Note: the PDK is modified. The flow below ran on ASAP7 with modified .lib files, in which the cells' delays, pin capacitances and power were randomly rescaled. The results are therefore not those of the original ASAP7. The other PDK files (.lef, .gds, wire RC) are unchanged.

**src/rtl/pipeline_ctrl.sv**
```systemverilog
// ============================================================================
// pipeline_ctrl
// ----------------------------------------------------------------------------
// Central hazard and sequencing controller for the five-stage pipeline.
// Each cycle it produces the PC enable and the enable/flush controls of the
// IF/ID, ID/EX, EX/MEM and MEM/WB registers. It also latches the halted
// state and keeps two saturating performance counters.
//
// Ports
//   CLK           in   system clock, rising edge
//   nRST          in   asynchronous active-low reset
//   ihit          in   instruction fetch completes this cycle
//   dhit          in   data access completes this cycle
//   dren_mem      in   MEM-stage instruction requests a data read
//   dwen_mem      in   MEM-stage instruction requests a data write
//   id_rs, id_rt  in   source registers of the instruction in ID
//   ex_memread    in   instruction in EX is a load
//   ex_rd         in   destination register of the instruction in EX
//   redirect_mem  in   branch/jump in MEM resolved taken
//   halt_wb       in   halt instruction is in WB
//   pc_en         out  PC loads next value
//   *_en          out  pipeline register loads its input
//   *_flush       out  pipeline register clears at next edge (wins over enable)
//   halted        out  processor halted (registered)
//   stall_cnt     out  RUN cycles with pc_en=0, saturating at 0xFFFF
//   redirect_cnt  out  redirects taken, saturating at 0xFFFF
// ============================================================================
module pipeline_ctrl (
    input  logic        CLK,
    input  logic        nRST,
    input  logic        ihit,
    input  logic        dhit,
    input  logic        dren_mem,
    input  logic        dwen_mem,
    input  logic [4:0]  id_rs,
    input  logic [4:0]  id_rt,
    input  logic        ex_memread,
    input  logic [4:0]  ex_rd,
    input  logic        redirect_mem,
    input  logic        halt_wb,
    output logic        pc_en,
    output logic        if_id_en,
    output logic        id_ex_en,
    output logic        ex_mem_en,
    output logic        mem_wb_en,
    output logic        if_id_flush,
    output logic        id_ex_flush,
    output logic        ex_mem_flush,
    output logic        halted,
    output logic [15:0] stall_cnt,
    output logic [15:0] redirect_cnt
);

    typedef enum logic {
        RUN    = 1'b0,
        HALTED = 1'b1
    } state_t;

    state_t state;
    state_t next_state;

    logic mem_wait;
    logic load_use;
    logic count_stall;
    logic count_redirect;

    assign mem_wait = (dren_mem | dwen_mem) & ~dhit;
    assign load_use = ex_memread & (ex_rd != 5'd0) &
                      ((ex_rd == id_rs) | (ex_rd == id_rt));

    // State register: reset always returns to RUN.
    always_ff @(posedge CLK or negedge nRST) begin
        if (!nRST) begin
            state <= RUN;
        end else begin
            state <= next_state;
        end
    end

    // Next state: a halt reaching WB is terminal until reset.
    always_comb begin
        next_state = state;
        if (state == RUN && halt_wb) begin
            next_state = HALTED;
        end
    end

    // Output decode: fixed-priority hazard resolution. Holding reset low
    // forces every control to 0 regardless of the registered state.
    always_comb begin
        pc_en          = 1'b0;
        if_id_en       = 1'b0;
        id_ex_en       = 1'b0;
        ex_mem_en      = 1'b0;
        mem_wb_en      = 1'b0;
        if_id_flush    = 1'b0;
        id_ex_flush    = 1'b0;
        ex_mem_flush   = 1'b0;
        count_stall    = 1'b0;
        count_redirect = 1'b0;
        if (nRST && state == RUN) begin
            if (halt_wb) begin
                count_stall = 1'b1;
            end else if (mem_wait) begin
                count_stall = 1'b1;
            end else if (redirect_mem) begin
                // The pending fetch is wrong-path, so ihit does not matter.
                pc_en          = 1'b1;
                if_id_flush    = 1'b1;
                id_ex_flush    = 1'b1;
                ex_mem_flush   = 1'b1;
                mem_wb_en      = 1'b1;
                count_redirect = 1'b1;
            end else if (load_use || !ihit) begin
                // Hold IF/ID and the PC, push a bubble into EX, drain the rest.
                id_ex_flush = 1'b1;
                ex_mem_en   = 1'b1;
                mem_wb_en   = 1'b1;
                count_stall = 1'b1;
            end else begin
                pc_en     = 1'b1;
                if_id_en  = 1'b1;
                id_ex_en  = 1'b1;
                ex_mem_en = 1'b1;
                mem_wb_en = 1'b1;
            end
        end
    end

    assign halted = (state == HALTED);

    // Performance counters: saturate at all-ones instead of wrapping.
    always_ff @(posedge CLK or negedge nRST) begin
        if (!nRST) begin
            stall_cnt    <= 16'd0;
            redirect_cnt <= 16'd0;
        end else begin
            if (count_stall && stall_cnt != 16'hFFFF) begin
                stall_cnt <= stall_cnt + 16'd1;
            end
            if (count_redirect && redirect_cnt != 16'hFFFF) begin
                redirect_cnt <= redirect_cnt + 16'd1;
            end
        end
    end

endmodule

```
**config.mk**
```make
export PLATFORM = asap7
export DESIGN_NAME = pipeline_ctrl
export DESIGN_NICKNAME = d
export VERILOG_FILES = /design/src/rtl/pipeline_ctrl.sv
export SDC_FILE = /design/constraint.sdc
export NUM_CORES = 1
export LEC_CHECK = 0
export BUFFER_PORTS_ARGS = -buffer_cell BUFx4_ASAP7_75t_R
export CAP_MARGIN = 40
export CORE_MARGIN = 1.5
export CORE_UTILIZATION = 56
export CORNER = WC
export DETAILED_ROUTE_END_ITERATION = 12
export GPL_TIMING_DRIVEN = 0
export PLACE_DENSITY = 0.86
export SLEW_MARGIN = 40
export SYNTH_ARGS = -nofsm -noshare
export SYNTH_HDL_FRONTEND = slang
export SYNTH_SLANG_ARGS = --single-unit
export WC_NLDM_LIB_FILES = /design/modified/asap7sc7p5t_AO_RVT_SS_nldm_211120.lib /design/modified/asap7sc7p5t_INVBUF_RVT_SS_nldm_220122.lib /design/modified/asap7sc7p5t_OA_RVT_SS_nldm_211120.lib /design/modified/asap7sc7p5t_SIMPLE_RVT_SS_nldm_211120.lib /design/modified/asap7sc7p5t_SEQ_RVT_SS_nldm_220123.lib
```
**constraint.sdc**
```tcl
# times in ps, capacitances in fF
create_clock -name CLK -period 855 [get_ports CLK]
set_clock_uncertainty 15 [all_clocks]
set_input_delay 128.25 -clock CLK [delete_from_list [all_inputs] [get_ports CLK]]
set_output_delay 128.25 -clock CLK [all_outputs]
set_load 2 [all_outputs]
```
**asap7_excerpts/config.mk**
```make
# Some lines of asap7/config.mk
# A value set with ?= is a default, which the design's own settings replace.
export DONT_USE_CELLS          = *x1p*_ASAP7* *xp*_ASAP7*
export DONT_USE_CELLS          += SDF* ICG*
export IO_PLACER_H             ?= M4
export IO_PLACER_V             ?= M5
export PLACE_DENSITY ?= 0.60
export MIN_ROUTING_LAYER       ?= M2
export MIN_CLK_ROUTING_LAYER   ?= M4
export MAX_ROUTING_LAYER       ?= M7
```
**asap7_excerpts/tech.lef**
```lef
# Some lines of asap7/lef/asap7_tech_1x_201209.lef
LAYER M2
  TYPE ROUTING ;
  DIRECTION HORIZONTAL ;
  WIDTH 0.018 ;
  PITCH 0.045 0.036 ;
END M2
LAYER M3
  TYPE ROUTING ;
  DIRECTION VERTICAL ;
  PITCH 0.036 ;
  WIDTH 0.018 ;
END M3
LAYER M4
  TYPE ROUTING ;
  DIRECTION HORIZONTAL ;
  PITCH 0.048 ;
  WIDTH 0.024 ;
END M4
LAYER M5
  TYPE ROUTING ;
  DIRECTION VERTICAL ;
  PITCH 0.048 ;
  WIDTH 0.024 ;
END M5
LAYER M6
  TYPE ROUTING ;
  DIRECTION HORIZONTAL ;
  PITCH 0.064 ;
  WIDTH 0.032 ;
END M6
LAYER M7
  TYPE ROUTING ;
  DIRECTION VERTICAL ;
  PITCH 0.064 ;
  WIDTH 0.032 ;
  TYPE ROUTING ;
  DIRECTION VERTICAL ;
END M7
# Some lines of asap7/lef/asap7sc7p5t_28_R_1x_220121a.lef
SITE asap7sc7p5t
  CLASS CORE ;
  SIZE 0.054 BY 0.270 ;
END asap7sc7p5t
```
**asap7_excerpts/setRC.tcl**
```tcl
# Some lines of asap7/setRC.tcl
# kohm/um and fF/um, for estimates until the routed wires are extracted.
set_layer_rc -layer M2 -resistance 4.62311E-02 -capacitance 1.84542E-01
set_layer_rc -layer M3 -resistance 3.63251E-02 -capacitance 1.53955E-01
set_layer_rc -layer M4 -resistance 2.03083E-02 -capacitance 1.89434E-01
set_layer_rc -layer M5 -resistance 1.93005E-02 -capacitance 1.71593E-01
set_layer_rc -layer M6 -resistance 1.18619E-02 -capacitance 1.76146E-01
set_layer_rc -layer M7 -resistance 1.25311E-02 -capacitance 1.47030E-01
set_wire_rc -signal -resistance 3.23151E-02 -capacitance 1.73323E-01
set_wire_rc -clock -resistance 5.13971E-02 -capacitance 1.44549E-01
```
**asap7_excerpts/modified/cells.lib**
```liberty
/* modified .lib: these are not the original PDK's values */
/* Excerpt of the modified library that the flow read. It holds, for a selection of cell families,
   the type with the most instances after synthesis of run 1. It also covers part of the worst setup
   path after synthesis of run 1. Some of that path's arcs have their delay table, with only the
   index points near the path's slews and loads. Where several tables fit an arc's edges, the
   slowest sets its delay; tables that set no delay on this path are left out. Further tables are
   examples, with their first few index points only. Units and nominal conditions, the same in each
   file, are given once. Other cells, attributes and tables are omitted. */
/* /design/modified/asap7sc7p5t_AO_RVT_SS_nldm_211120.lib (modified) */
library (asap7sc7p5t_AO_RVT_SS_nldm_211120) {
  delay_model : table_lookup;
  capacitive_load_unit (1,ff);
  leakage_power_unit : "1pW";
  time_unit : "1ps";
  voltage_unit : "1V";
  nom_voltage : 0.63;
  lu_table_template (delay_template_7x7_x1) {
    variable_1 : input_net_transition;
    variable_2 : total_output_net_capacitance;
  }
  cell (AO21x1_ASAP7_75t_R) {
    area : 0.08748;
    leakage_power () {
      value : 3095.41;
    }
    pin (Y) {
      direction : output;
      function : "(A1 * A2) + (B)";
      timing () {
        related_pin : "A1";
        timing_sense : positive_unate;
        timing_type : combinational;
        cell_rise (delay_template_7x7_x1) {
          index_1 ("5, 10, 20");
          index_2 ("0.72, 1.44");
          values ( \
            "25.2663, 30.6428", \
            "26.5593, 31.939", \
            "29.06, 34.4046" \
          );
        }
      }
    }
    pin (A1) {
      direction : input;
      capacitance : 0.658568;
    }
    pin (A2) {
      direction : input;
      capacitance : 0.676163;
    }
    pin (B) {
      direction : input;
      capacitance : 0.6773;
    }
  }
}
/* /design/modified/asap7sc7p5t_INVBUF_RVT_SS_nldm_220122.lib (modified) */
library (asap7sc7p5t_INVBUF_RVT_SS_nldm_211120) {
  lu_table_template (delay_template_7x7_x1) {
    variable_1 : input_net_transition;
    variable_2 : total_output_net_capacitance;
  }
  power_lut_template (power_template_7x7_x1) {
    variable_1 : input_transition_time;
    variable_2 : total_output_net_capacitance;
  }
  cell (BUFx2_ASAP7_75t_R) {
    area : 0.0729;
    leakage_power () {
      value : 3696.36;
    }
    pin (Y) {
      direction : output;
      function : "A";
    }
    pin (A) {
      direction : input;
      capacitance : 0.572345;
    }
  }
  cell (BUFx6f_ASAP7_75t_R) {
    area : 0.1458;
    pin (Y) {
      direction : output;
      function : "A";
      timing () {
        related_pin : "A";
        timing_sense : positive_unate;
        timing_type : combinational;
        cell_rise (delay_template_7x7_x1) {
          index_1 ("20, 40");
          index_2 ("2.88, 5.76, 11.52");
          values ( \
            "30.2647, 34.6219, 42.3517", \
            "37.908, 42.2375, 50.0786" \
          );
        }
      }
    }
    pin (A) {
      direction : input;
      capacitance : 1.26474;
    }
  }
  cell (INVx1_ASAP7_75t_R) {
    area : 0.04374;
    leakage_power () {
      value : 1287.03;
    }
    pin (Y) {
      direction : output;
      function : "!A";
      timing () {
        related_pin : "A";
        timing_sense : negative_unate;
        timing_type : combinational;
        cell_rise (delay_template_7x7_x1) {
          index_1 ("5, 10");
          index_2 ("0.72, 1.44, 2.88");
          values ( \
            "12.2213, 17.9867, 29.3708", \
            "14.3978, 20.2029, 31.6001" \
          );
        }
      }
      internal_power () {
        related_pin : "A";
        rise_power (power_template_7x7_x1) {
          index_1 ("5, 10, 20");
          index_2 ("0.72, 1.44, 2.88");
          values ( \
            "0.0949196, 0.0963849, 0.0974266", \
            "0.0922062, 0.0942948, 0.0955227", \
            "0.0890971, 0.0905411, 0.0920799" \
          );
        }
      }
    }
    pin (A) {
      direction : input;
      capacitance : 0.81606;
    }
  }
}
/* /design/modified/asap7sc7p5t_OA_RVT_SS_nldm_211120.lib (modified) */
library (asap7sc7p5t_OA_RVT_SS_nldm_211120) {
  lu_table_template (delay_template_7x7_x1) {
    variable_1 : input_net_transition;
    variable_2 : total_output_net_capacitance;
  }
  cell (OA21x2_ASAP7_75t_R) {
    area : 0.10206;
    pin (Y) {
      direction : output;
      function : "(A1 * B) + (A2 * B)";
      timing () {
        related_pin : "A2";
        timing_sense : positive_unate;
        timing_type : combinational;
        cell_rise (delay_template_7x7_x1) {
          index_1 ("20, 40");
          index_2 ("1.44, 2.88");
          values ( \
            "46.4729, 54.2298", \
            "55.0048, 62.7282" \
          );
        }
      }
    }
    pin (A1) {
      direction : input;
      capacitance : 0.574566;
    }
    pin (A2) {
      direction : input;
      capacitance : 0.608075;
    }
    pin (B) {
      direction : input;
      capacitance : 0.595401;
    }
  }
  cell (OAI21x1_ASAP7_75t_R) {
    area : 0.11664;
    leakage_power () {
      value : 2386.51;
    }
    pin (Y) {
      direction : output;
      function : "(!A1 * !A2) + (!B)";
      timing () {
        related_pin : "B";
        timing_sense : negative_unate;
        timing_type : combinational;
        when : "(!A1 * A2)";
        cell_fall (delay_template_7x7_x1) {
          index_1 ("20, 40");
          index_2 ("2.88, 5.76");
          values ( \
            "35.1024, 52.2114", \
            "44.4393, 61.666" \
          );
        }
      }
    }
    pin (A1) {
      direction : input;
      capacitance : 1.15163;
    }
    pin (A2) {
      direction : input;
      capacitance : 0.979291;
    }
    pin (B) {
      direction : input;
      capacitance : 1.30767;
    }
  }
}
/* /design/modified/asap7sc7p5t_SIMPLE_RVT_SS_nldm_211120.lib (modified) */
library (asap7sc7p5t_SIMPLE_RVT_SS_nldm_211120) {
  lu_table_template (delay_template_7x7_x1) {
    variable_1 : input_net_transition;
    variable_2 : total_output_net_capacitance;
  }
  power_lut_template (power_template_7x7_x1) {
    variable_1 : input_transition_time;
    variable_2 : total_output_net_capacitance;
  }
  cell (AND2x2_ASAP7_75t_R) {
    area : 0.08748;
    leakage_power () {
      value : 4336.24;
    }
    pin (Y) {
      direction : output;
      function : "(A * B)";
    }
    pin (A) {
      direction : input;
      capacitance : 0.456446;
    }
    pin (B) {
      direction : input;
      capacitance : 0.500196;
    }
  }
  cell (AND4x1_ASAP7_75t_R) {
    area : 0.10206;
    pin (Y) {
      direction : output;
      function : "(A * B * C * D)";
      timing () {
        related_pin : "D";
        timing_sense : positive_unate;
        timing_type : combinational;
        cell_rise (delay_template_7x7_x1) {
          index_1 ("20, 40");
          index_2 ("0.72, 1.44, 2.88");
          values ( \
            "38.071, 43.4161, 52.423", \
            "40.8285, 46.1455, 55.1252" \
          );
        }
      }
    }
    pin (A) {
      direction : input;
      capacitance : 0.564122;
    }
    pin (B) {
      direction : input;
      capacitance : 0.52116;
    }
    pin (C) {
      direction : input;
      capacitance : 0.517455;
    }
    pin (D) {
      direction : input;
      capacitance : 0.537011;
    }
  }
  cell (NAND2x1_ASAP7_75t_R) {
    area : 0.08748;
    leakage_power () {
      value : 1417.66;
    }
    pin (Y) {
      direction : output;
      function : "(!A) + (!B)";
      timing () {
        related_pin : "A";
        timing_sense : negative_unate;
        timing_type : combinational;
        cell_rise (delay_template_7x7_x1) {
          index_1 ("5, 10");
          index_2 ("0.72, 1.44");
          values ( \
            "16.4549, 21.6725", \
            "18.2623, 23.5247" \
          );
        }
      }
    }
    pin (A) {
      direction : input;
      capacitance : 1.14687;
    }
    pin (B) {
      direction : input;
      capacitance : 1.14631;
    }
  }
  cell (NOR2x1_ASAP7_75t_R) {
    area : 0.08748;
    leakage_power () {
      value : 2718.59;
    }
    pin (Y) {
      direction : output;
      function : "(!A * !B)";
      timing () {
        related_pin : "A";
        timing_sense : negative_unate;
        timing_type : combinational;
        cell_rise (delay_template_7x7_x1) {
          index_1 ("5, 10");
          index_2 ("0.72, 1.44");
          values ( \
            "18.1281, 24.1732", \
            "20.2498, 26.3398" \
          );
        }
      }
    }
    pin (A) {
      direction : input;
      capacitance : 1.00602;
    }
    pin (B) {
      direction : input;
      capacitance : 1.02255;
    }
  }
  cell (OR3x1_ASAP7_75t_R) {
    area : 0.08748;
    leakage_power () {
      value : 1466.12;
    }
    pin (Y) {
      direction : output;
      function : "(A) + (B) + (C)";
    }
    pin (A) {
      direction : input;
      capacitance : 0.554671;
    }
    pin (B) {
      direction : input;
      capacitance : 0.516012;
    }
    pin (C) {
      direction : input;
      capacitance : 0.516538;
    }
  }
  cell (OR3x2_ASAP7_75t_R) {
    area : 0.10206;
    pin (Y) {
      direction : output;
      function : "(A) + (B) + (C)";
      timing () {
        related_pin : "C";
        timing_sense : positive_unate;
        timing_type : combinational;
        cell_fall (delay_template_7x7_x1) {
          index_1 ("20, 40, 80");
          index_2 ("1.44, 2.88");
          values ( \
            "68.8896, 76.5722", \
            "73.2506, 80.9552", \
            "81.2188, 89.0182" \
          );
        }
      }
    }
    pin (A) {
      direction : input;
      capacitance : 0.555237;
    }
    pin (B) {
      direction : input;
      capacitance : 0.513848;
    }
    pin (C) {
      direction : input;
      capacitance : 0.543679;
    }
  }
  cell (TIEHIx1_ASAP7_75t_R) {
    area : 0.04374;
    leakage_power () {
      value : 2.18933;
    }
    pin (H) {
      direction : output;
      function : "1";
    }
  }
  cell (XNOR2x1_ASAP7_75t_R) {
    area : 0.17496;
    pin (Y) {
      direction : output;
      function : "(A * B) + (!A * !B)";
      timing () {
        related_pin : "B";
        timing_sense : negative_unate;
        timing_type : combinational;
        when : "!A";
        cell_rise (delay_template_7x7_x1) {
          index_1 ("20, 40");
          index_2 ("0.72, 1.44");
          values ( \
            "24.0117, 30.1056", \
            "29.2586, 36.2829" \
          );
        }
      }
    }
    pin (A) {
      direction : input;
      capacitance : 1.62993;
    }
    pin (B) {
      direction : input;
      capacitance : 1.64025;
    }
  }
  cell (XNOR2x2_ASAP7_75t_R) {
    area : 0.16038;
    leakage_power () {
      value : 8265.5;
    }
    pin (Y) {
      direction : output;
      function : "(A * B) + (!A * !B)";
      internal_power () {
        related_pin : "B";
        when : "!A";
        rise_power (power_template_7x7_x1) {
          index_1 ("5, 10");
          index_2 ("1.44, 2.88, 5.76");
          values ( \
            "0.322611, 0.327213, 0.331669", \
            "0.319659, 0.324164, 0.328637" \
          );
        }
      }
    }
    pin (A) {
      direction : input;
      capacitance : 1.05556;
    }
    pin (B) {
      direction : input;
      capacitance : 1.00479;
    }
  }
}
/* /design/modified/asap7sc7p5t_SEQ_RVT_SS_nldm_220123.lib (modified) */
library (asap7sc7p5t_SEQ_RVT_SS_nldm_220123) {
  lu_table_template (delay_template_7x7) {
    variable_1 : input_net_transition;
    variable_2 : total_output_net_capacitance;
  }
  power_lut_template (passive_power_template_7x1) {
    variable_1 : input_transition_time;
  }
  cell (DFFASRHQNx1_ASAP7_75t_R) {
    area : 0.37908;
    leakage_power () {
      value : 7528.25;
    }
    pin (QN) {
      direction : output;
      function : "IQN";
      timing () {
        related_pin : "CLK";
        timing_sense : non_unate;
        timing_type : rising_edge;
        cell_rise (delay_template_7x7) {
          index_1 ("5, 10");
          index_2 ("0.72, 1.44, 2.88");
          values ( \
            "64.0994, 71.0106, 82.4707", \
            "65.6651, 72.5888, 84.0456" \
          );
        }
      }
    }
    pin (CLK) {
      direction : input;
      capacitance : 0.533798;
      internal_power () {
        when : "(!D * !RESETN * !SETN * !QN)";
        rise_power (passive_power_template_7x1) {
          index_1 ("5, 10");
          values ( \
            "0.265335, 0.26337" \
          );
        }
      }
    }
    pin (D) {
      direction : input;
      capacitance : 0.649208;
    }
    pin (RESETN) {
      direction : input;
      capacitance : 0.865951;
    }
    pin (SETN) {
      direction : input;
      capacitance : 1.26248;
    }
    ff (IQN,IQNN) {
      clear : "!SETN";
      clocked_on : "CLK";
      next_state : "!D";
      preset : "!RESETN";
    }
  }
}
```
The following results are with the modified .lib, not the original.
# [Cells and area after synthesis of run 1, for the excerpt's cell types]
[synth_cell_usage] cell="INVx1" count=35 total_area_um2=1.531
[synth_cell_usage] cell="DFFASRHQNx1" count=33 total_area_um2=12.510
[synth_cell_usage] cell="XNOR2x2" count=13 total_area_um2=2.085
[synth_cell_usage] cell="AND2x2" count=13 total_area_um2=1.137
[synth_cell_usage] cell="OR3x1" count=10 total_area_um2=0.875
[synth_cell_usage] cell="OAI21x1" count=9 total_area_um2=1.050
[synth_cell_usage] cell="XNOR2x1" count=8 total_area_um2=1.400
[synth_cell_usage] cell="NOR2x1" count=6 total_area_um2=0.525
[synth_cell_usage] cell="NAND2x1" count=5 total_area_um2=0.437
[synth_cell_usage] cell="OA21x2" count=3 total_area_um2=0.306
[synth_cell_usage] cell="OR3x2" count=3 total_area_um2=0.306
[synth_cell_usage] cell="BUFx2" count=3 total_area_um2=0.219
[synth_cell_usage] cell="BUFx6f" count=2 total_area_um2=0.292
[synth_cell_usage] cell="AND4x1" count=2 total_area_um2=0.204
[synth_cell_usage] cell="AO21x1" count=2 total_area_um2=0.175
[synth_cell_usage] cell="TIEHIx1" count=1 total_area_um2=0.044
[synth_cell_usage] cell="types not in the excerpt (11)" count=36 total_area_um2=4.301
[synth_cell_usage] cell="all cells" count=184 total_area_um2=27.396

# [Cell delays on the worst setup path before layout of run 1]
# Ideal clock, no wire load.
[synth_launch] kind="input to register" port_arrival_ps=128.2
[synth_arcs] cell="NOR2x1" pins="A -> Y" edges="fall -> rise" in_slew_ps=0.0 load_fF=0.61 cell_delay_ps=15.1 out_arrival_ps=143.3
[synth_arcs] cell="OA21x2" pins="A2 -> Y" edges="rise -> rise" in_slew_ps=20.6 load_fF=2.17 cell_delay_ps=50.7 out_arrival_ps=194.0
[synth_arcs] cell="AND4x1" pins="D -> Y" edges="rise -> rise" in_slew_ps=32.6 load_fF=1.26 cell_delay_ps=43.8 out_arrival_ps=237.8
[synth_arcs] cell="BUFx6f" pins="A -> Y" edges="rise -> rise" in_slew_ps=26.0 load_fF=5.55 cell_delay_ps=36.6 out_arrival_ps=274.4
[synth_arcs] cell="OAI21x1" pins="B -> Y" edges="rise -> fall" in_slew_ps=22.8 load_fF=4.90 cell_delay_ps=48.4 out_arrival_ps=322.8
[synth_arcs] cell="OR5x2" pins="E -> Y" edges="fall -> fall" in_slew_ps=71.9 load_fF=2.43 cell_delay_ps=123.1 out_arrival_ps=445.9
[synth_arcs] cell="OR3x2" pins="C -> Y" edges="fall -> fall" in_slew_ps=46.4 load_fF=2.09 cell_delay_ps=78.0 out_arrival_ps=523.9
[synth_arcs] cell="XNOR2x1" pins="B -> Y" edges="fall -> rise" in_slew_ps=32.4 load_fF=0.65 cell_delay_ps=26.6 out_arrival_ps=550.5
[synth_path_end] t_arrival_ps=550.5 required_ps=804.5 setup_slack_ps=254.0

The following results are with the modified .lib, not the original.
==> results.cfg, run 1 <==
[status]
outcome = finished clean

[pwr]
ir_drop_mv = 0.940
power.density_nw_per_um2 = 1760
p_int_mw = 0.0475
p_leak_nw = 998
clkPwrFrac = 0.433
combinationalPowerShare = 0.109
p_sw_frac = 0.271
p_sw_mw = 0.0180
seq_power_share = 0.457

[route]
drt_iter0_markers = 32
via_per_inst = 5.76
routedWlPerCell_um = 1.50
wl_um = 508
vias = 1946
drcViolationCount = 0
dr.pass1.iters = 3
ant_nets = 0

[place]
place_inst = 330
dp_worst_setup_slack_ps = 190
dp_hpwl_um = 425
gp_congestion = 0.516
port_buffers = 64

[logic_synthesis]
yosys_register_bits = 33
netlist.area_leader.share = 0.457
synth_area_um2 = 27.4
yosys.area.top_type = DFFASRHQNx1
avgSynthCellArea_um2 = 0.149
synthArstFlopShare = 1.00
synth_area_leaders = DFFASRHQNx1, XNOR2x2, XOR2x2
synth_ff_type = DFFASRHQNx1
synth.distinct_cells = 27
synth_cells = 184
synth.most_common_cell = INVx1
yosysWarnings = 1
yosysSeqAreaShare = 0.457
synth_top_cells_by_count = INVx1, DFFASRHQNx1, AND2x2, XNOR2x2

[grt]
grt_use_total = 0.0662
gr-usage-m4 = 0.0282
grt_pass1_wl_um = 845
grt_max_degree = 37
overflow = 0
top_usage_layer = M3
m2_usage = 0.120
grt_pass1_vias = 1885
m3_usage = 0.135

[sta]
worst_slack_ps = 212
fin_crit_sh = 0.752
rsz0062_at_grt = no
final.min_clock_period_ps = 643
worst_pin_slew_ps = 167
slew_viol_final = 0
finalHoldViolations = 0
setup-violations-final = 0
fmax_mhz = 1560
max_slew_margin = 0.479
final.setup.tns_ps = 0

[hold_path]
hold_path_class = input port to asynchronous set/reset pin

[final_layout]
fin_cells = 338
utilization = 0.803
area_growth_pct = 37.9
drive_gt1_frac = 0.444
finalNetCount = 311
diodes = 0

[clock_tree]
clock_sinks = 33
clockBufferDepth = 2
cts_setup_buffers = 0
cts_buffers = 5
hold_buffers = 0
clk_pin_slew_ps = 71
insertion_delay_ps = 98
ctsResizeCount = 0
htree_num_levels = 2
cts_tree = done
clock-root-buffer = BUFx2

[critical_path]
required_ps = 909
end_kind = flip-flop
crit_path_max_fanout = 10
crit_type = flip-flop to flip-flop
critPathArrivalTime_ps = 696
startpoint_type = flip-flop

[floorplan]
coreArea_um2 = 47.0
dieArea_um2 = 99.9
die_y_um = 9.99
ios = 65
rows = 25
initial_core_util = 0.583
die_w_um = 9.99

[run]
drv_cap = 0
-- cell usage in the layout (no fill, tap or decap), drive strengths merged, types with 9 or more instances in the layout --
cell and n:
OR3 13, AND2 13, BUF 76, XNOR2 21
OR4 10, DFFASRHQN 33, OAI21 9, INV 37
TIEHI 33, XOR2 10
-- final timing paths --
check,slack [ps],start,endpoint,cells past startpoint
max,212,stall_cnt[3]$_DFFE_PN0P_,stall_cnt[11]$_DFFE_PN0P_,8
max in group asynchronous,725,nRST,redirect_cnt[12]$_DFFE_PN0P_,1
max reg2reg,212,stall_cnt[3]$_DFFE_PN0P_,stall_cnt[11]$_DFFE_PN0P_,8
min,49,nRST,stall_cnt[2]$_DFFE_PN0P_,1
min reg2reg,68,redirect_cnt[15]$_DFFE_PN0P_,redirect_cnt[15]$_DFFE_PN0P_,1
min in group CLK,60,halt_wb,halted$_DFFE_PN0P_,3
-- state kept, by name, indices dropped and copies added, names as in the netlist --
signal / cells
halted: 1
stall_cnt: 16
redirect_cnt: 16
-- through the flow --
| step | hold slack (ps) | power [mW] | instance area [µm²] |
|---|---|---|---|
| finish | 48.5 | 0.0666 | 37.8 |
| global route | 47.3 | 0.0684 | 37.8 |
| CTS | 51.3 | 0.0669 | 37.8 |
| detailed placement | 70.7 | 0.0388 | 36.8 |
| global placement | 70.9 | 0.0387 | 36.8 |
| floorplan | 66.6 | 0.0350 | 28.8 |
-- metal layers --
layer,up-vias,share of wire,wire length (µm)
M4,52,0.098,50
M6,0,0,0
M2,1024,0.31,155
M7,-,0,0
M5,0,0.089,45
M1,746,-,-
M3,124,0.50,256
-- power by group through the flow --
| stage | registers [mW] | clock network, mW | logic (mW) |
|---|---|---|---|
| after floorplan | 0.0315 | 0 | 0.00350 |
| after global placement | 0.0315 | 0 | 0.00722 |
| after detailed placement | 0.0315 | 0 | 0.00725 |
| after CTS | 0.0304 | 0.0292 | 0.00726 |
| after global routing | 0.0304 | 0.0303 | 0.00766 |
| final | 0.0304 | 0.0289 | 0.00728 |
-- area by class of cell --
cell class | instances | area (µm²)
Multi-Input combinational cell | 109 | 12.7
Sequential cell | 33 | 12.5
Fill cell | 250 | 9.24
Timing Repair Buffer | 64 | 6.53
Inverter | 36 | 1.59
Tap cell | 50 | 1.46
Tie cell | 33 | 1.44
Clock buffer | 7 | 0.919
Buffer | 5 | 0.510
Clock inverter | 1 | 0.0729
-- worst max-delay path: stages (launching register included) --
cell,delay (ps)
DFFASRHQNx1,115
OR5x1,124
OR4x2,113
NOR2x1,30
OR2x2,38
AO21x2,39
BUFx6f,48
OR3x1,45
XNOR2x1,46
-- cells by family after synthesis --
group	synth area share
and+or+nand+nor	0.216
buffers and inverters	0.0766
DFF	0.457
xor gates and xnor gates	0.186
AOI/OAI and AO/OA	0.0639
other	0.00160
(Power assumes the default switching activity.)
==> run 2: changes to the inputs <==
--- a/config.mk
+++ b/config.mk
@@ -5,14 +5,15 @@
 export SDC_FILE = /design/constraint.sdc
 export NUM_CORES = 1
 export LEC_CHECK = 0
+export ABC_AREA = 1
 export BUFFER_PORTS_ARGS = -buffer_cell BUFx4_ASAP7_75t_R
 export CAP_MARGIN = 40
 export CORE_MARGIN = 1.5
-export CORE_UTILIZATION = 56
+export CORE_UTILIZATION = 55
 export CORNER = WC
 export DETAILED_ROUTE_END_ITERATION = 12
 export GPL_TIMING_DRIVEN = 0
-export PLACE_DENSITY = 0.86
+export PLACE_DENSITY = 0.82
 export SLEW_MARGIN = 40
 export SYNTH_ARGS = -nofsm -noshare
 export SYNTH_HDL_FRONTEND = slang
==> constraint.sdc (replaced) <==
# times in ps, capacitances in fF
create_clock -name CLK -period 620 [get_ports CLK]
set_clock_uncertainty 15 [all_clocks]
set_input_delay 93 -clock CLK [delete_from_list [all_inputs] [get_ports CLK]]
set_output_delay 93 -clock CLK [all_outputs]
set_load 2 [all_outputs]
The following results are with the modified .lib, not the original.
==> results.cfg, run 2 <==
[critical_path]
end_kind = primary output
rr_endpoint = stall_cnt[11]$_DFFE_PN0P_
reg2regPathDepth = 10
r2r_slack_ps = 44
crit_path_max_fanout = 15
required_ps = 512
crit_type = flip-flop to primary output
critPathArrivalTime_ps = 490
r2r_start = stall_cnt[0]$_DFFE_PN0P_
startpoint_type = flip-flop

[clock_tree]
clockBufferDepth = 2
cts_buffers = 5
htree_num_levels = 2
cts_tree = done
clk_pin_slew_ps = 71
insertion_delay_ps = 97
clock-root-buffer = BUFx2
clock_sinks = 33

[floorplan]
dieArea_um2 = 123
die_w_um = 11.1
ios = 65
coreArea_um2 = 63.0
initial_core_util = 0.572
die_y_um = 11.1
rows = 29

[pwr]
power.density_nw_per_um2 = 1890
p_leak_nw = 1340
ir_drop_mv = 0.770

[route]
via_per_inst = 5.82
drcViolationCount = 0
dr.pass1.iters = 3
drt_iter0_markers = 58
ant_nets = 0
vias = 2514
wl_um = 674
routedWlPerCell_um = 1.56

[logic_synthesis]
synth_top_cells_by_count = INVx1, DFFASRHQNx1, AND2x2
synth_cells = 269
netlist.area_leader.share = 0.347
synth_area_um2 = 36.0
yosys_register_bits = 33
avgSynthCellArea_um2 = 0.134
synth.distinct_cells = 29
synthArstFlopShare = 1.00
yosysSeqAreaShare = 0.347
synth.most_common_cell = INVx1
synth_ff_type = DFFASRHQNx1
yosysWarnings = 1
synth_area_leaders = DFFASRHQNx1, XOR2x2, OAI21x1
yosys.area.top_type = DFFASRHQNx1

[sta]
final.setup.tns_ps = 0
fin_crit_sh = 0.964
slew_viol_final = 0
worst_pin_slew_ps = 168
setup-violations-final = 0
max_slew_margin = 0.475
rsz0062_at_grt = no
final.min_clock_period_ps = 598
finalHoldViolations = 0
fmax_mhz = 1670

[status]
outcome = finished clean

[hold_path]
hold_path_class = input port to asynchronous set/reset pin

[final_layout]
drive_gt1_frac = 0.479
layout_common_cells = BUFx4, INVx1, DFFASRHQNx1, TIEHIx1, AND2x2
fill_cells = 350
finalNetCount = 397
stdcell_area_um2 = 46.5
diodes = 0
area_growth_pct = 28.9
final_common_cell = BUFx4

[grt]
grt_use_total = 0.0691
grt_pass1_vias = 2412
grt_max_degree = 34
grt_pass1_wl_um = 1110
overflow = 0

[place]
port_buffers = 64
gp_congestion = 0.553
dp_hpwl_um = 548
place_area_um2 = 45.7

[run]
drv_cap = 0
## run 2: cell count changes in the layout (fill, tap and decap cells not counted), moves of 6 or more
cell,change
AND2x2,+14
AND2x4,+10
AND3x1,+18
AO21x1,+15
INVx2,+10
NAND2x1,+12
NAND2x2,+11
OAI21x1,+12
OR3x1,-7
OR4x1,-9
OR5x1,-6
XNOR2x1,-8
XOR2x2,+10
## run 2: worst max path at each step
stage | start | to | slack (ps) | cells past startpoint
global route | halted$_DFFE_PN0P_ | if_id_flush | 2 | 7
detailed placement | nRST | if_id_flush | -48 | 9
global placement | nRST | if_id_flush | -47 | 9
floorplan | stall_cnt[0]$_DFFE_PN0P_ | stall_cnt[5]$_DFFE_PN0P_ | 80 | 10
CTS | halted$_DFFE_PN0P_ | if_id_flush | 15 | 7
finish | halted$_DFFE_PN0P_ | if_id_flush | 22 | 7
## run 2: per-layer routing
| layer | GRT usage | up-vias | routed length (µm) |
|---|---|---|---|
| M1 | - | 1007 | - |
| M2 | 0.137 | 1329 | 240 |
| M3 | 0.139 | 143 | 323 |
| M4 | 0.0444 | 35 | 90 |
| M5 | 0.0165 | 0 | 20 |
| M6 | 0 | 0 | 0 |
| M7 | 0 | - | 0 |
## run 2: final cells by class
cell class                      count  area [µm²]  area share
Tap cell                           58        1.69      0.0364
Sequential cell                    33        12.5       0.269
Timing Repair Buffer               66        6.82       0.147
Clock buffer                        5       0.365     0.00784
Tie cell                           33        1.44      0.0311
Multi-Input combinational cell    177        20.0       0.431
Inverter                           47        2.29      0.0493
Buffer                             10        1.09      0.0235
Clock inverter                      3       0.204     0.00439
## run 2: where the power goes
part / internal (mW) / switching (mW) / total, mW / leakage (nW)
Sequential: 0.0471 / 0 / 0.0473 / 170
Combinational: 0.00496 / 0.00660 / 0.0127 / 1160
Clock: 0.00724 / 0.0207 / 0.0279 / 14.4
Total: 0.0593 / 0.0273 / 0.0879 / 1340
## run 2: kinds of logic (layout without fill, tap and decap cells)
family	Yosys count	after routing	synth area share
xor+xnor	28	28	0.125
simple gates	101	101	0.289
other cells	1	33	0.00121
flops	33	33	0.347
compound gates	48	48	0.143
buf+inv	58	131	0.0955
## run 2: critical path, stage by stage, from the launching register on
cell	delay, ps
DFFASRHQNx1	91
AND2x2	33
AND3x1	20
BUFx3	42
NAND2x2	46
INVx4	56
BUFx2	52
BUFx4	48
## run 2: what timing repair did
item | CTS | global route
setup buffers | 1 | 0
hold buffers | 1 | 0
endpoints found under the hold margin | 33 | 0
setup endpoints to repair | 3 | 1
## run 2: metrics by stage
step                      hold WS (ps)  total power, mW  std cells   util  worst slack (ps)
final                             12.7           0.0879        432  0.738              22.5
after global routing              6.94           0.0910        432  0.738              1.66
after CTS                         14.5           0.0885        432  0.737              15.2
after detailed placement          68.1           0.0614        423  0.725             -47.6
after global placement            66.6           0.0613        423  0.725             -47.3
after floorplan                   54.0           0.0559        301      -              80.1
==> run 3: changes to the inputs <==
==> constraint.sdc (replaced) <==
# times in ps, capacitances in fF
create_clock -name CLK -period 620 [get_ports CLK]
set_clock_uncertainty 15 [all_clocks]
set_input_delay 93 -clock CLK [delete_from_list [all_inputs] [get_ports CLK]]
set_output_delay 93 -clock CLK [all_outputs]
set_load 5 [all_outputs]
The following results are with the modified .lib, not the original.
==> results.cfg, run 3 (synthesis gave the netlist of run 2 again) <==
[final_layout]
drive_gt1_frac = 0.487
seqCellArea_um2 = 12.5
layout_common_cells = BUFx4, INVx1, DFFASRHQNx1, TIEHIx1, AND2x2
finalNetCount = 403
final_common_cell = BUFx4
fill_cells = 349
area_growth_pct = 30.1
diodes = 0
multi_input_area_um2 = 20.0

[sta]
fin_crit_sh = 0.963
slew_viol_final = 0
finalHoldViolations = 0
setup-violations-final = 0
final.setup.tns_ps = 0
worst_pin_slew_ps = 170
max_slew_margin = 0.467
final.min_clock_period_ps = 597
fmax_mhz = 1680
rsz0062_at_grt = no

[clock_tree]
cts_tree = done
clockBufferDepth = 2
htree_num_levels = 2
clock-root-buffer = BUFx2
clk_pin_slew_ps = 71
insertion_delay_ps = 97
clock_sinks = 33
cts_buffers = 5

[grt]
grt_use_total = 0.0691
grt_pass1_wl_um = 1110
grt_max_degree = 34
overflow = 0
grt_pass1_vias = 2412

[route]
ant_nets = 0
wl_um = 683
drt_iter0_markers = 63
dr.pass1.iters = 3
drcViolationCount = 0
routedWlPerCell_um = 1.56
vias = 2536
via_per_inst = 5.79

[place]
gp_congestion = 0.553
dp_hpwl_um = 548
port_buffers = 64

[critical_path]
reg2regPathDepth = 10
startpoint_type = flip-flop
critPathArrivalTime_ps = 489
end_kind = primary output
rr_endpoint = stall_cnt[11]$_DFFE_PN0P_
r2r_slack_ps = 45
r2r_start = stall_cnt[0]$_DFFE_PN0P_
setup.worst_path.start = halted$_DFFE_PN0P_
crit_type = flip-flop to primary output
crit_path_max_fanout = 6
required_ps = 512

[pwr]
ir_drop_mv = 0.770
power.density_nw_per_um2 = 1880
finalPower_mw = 0.0879
p_leak_nw = 1370

[floorplan]
ios = 65
die_w_um = 11.1
rows = 29
dieArea_um2 = 123
die_y_um = 11.1
initial_core_util = 0.572
coreArea_um2 = 63.0

[status]
outcome = finished clean

[run]
drv_cap = 0

[hold_path]
hold_path_class = input port to asynchronous set/reset pin
==> run 3: cell count changes in the layout (fill, tap and decap cells not counted), sizes merged <==
| cell | before | now |
|---|---|---|
| BUF | 81 | 87 |
==> run 3: where the power goes <==
| group | leakage [nW] | internal, mW | switching [mW] |
|---|---|---|---|
| Sequential | 170 | 0.0471 | 0 |
| Combinational | 1180 | 0.00496 | 0.00660 |
| Clock | 14.4 | 0.00725 | 0.0206 |
| Total | 1370 | 0.0593 | 0.0272 |
==> run 3: routing by layer <==
layer,wire length (µm),track usage,up-vias
M7,0,0,-
M6,0,0,0
M5,19,0.0165,0
M4,91,0.0444,33
M3,327,0.139,143
M2,245,0.137,1341
M1,-,-,1019
==> run 3: area by class of cell <==
class                           count  area share
Multi-Input combinational cell    177       0.427
Clock inverter                      3     0.00435
Tie cell                           33      0.0308
Sequential cell                    33       0.267
Tap cell                           58      0.0361
Clock buffer                        5     0.00777
Inverter                           47      0.0488
Buffer                             10      0.0233
Timing Repair Buffer               72       0.155
==> run 3: timing repair <==
item | in CTS | in global routing
hold endpoints to repair | 33 | 0
setup endpoints to repair | 4 | 2
hold buffers | 1 | 0
setup buffers | 1 | 6
==> run 3: worst max-delay path, cell delays in order (launching register included) <==
cell and delay, ps:
DFFASRHQNx1 91, AND2x2 33, AND3x1 21, BUFx3 42
AND2x2 31, OA211x2 79, BUFx2 41, BUFx4 55
==> run 3: how the worst max path moves through the flow <==
stage	endpoint	slack, ps
after floorplan	stall_cnt[5]$_DFFE_PN0P_	59
after detailed placement	if_id_flush	-55
after global placement	if_id_flush	-55
after CTS	if_id_flush	8
after global routing	if_id_en	2
final	if_id_en	23
==> run 3: through the flow <==
stage / util / instances / hold slack [ps] / area [µm²] / worst slack [ps]
after global placement: 0.725 / 423 / 66.6 / 45.7 / -54.6
after floorplan: - / 301 / 54.0 / 37.4 / 59.2
final: 0.745 / 438 / 13.1 / 46.9 / 23.2
after CTS: 0.737 / 432 / 14.5 / 46.5 / 8.41
after detailed placement: 0.725 / 423 / 68.1 / 45.7 / -55.0
after global routing: 0.745 / 438 / 6.94 / 46.9 / 1.75
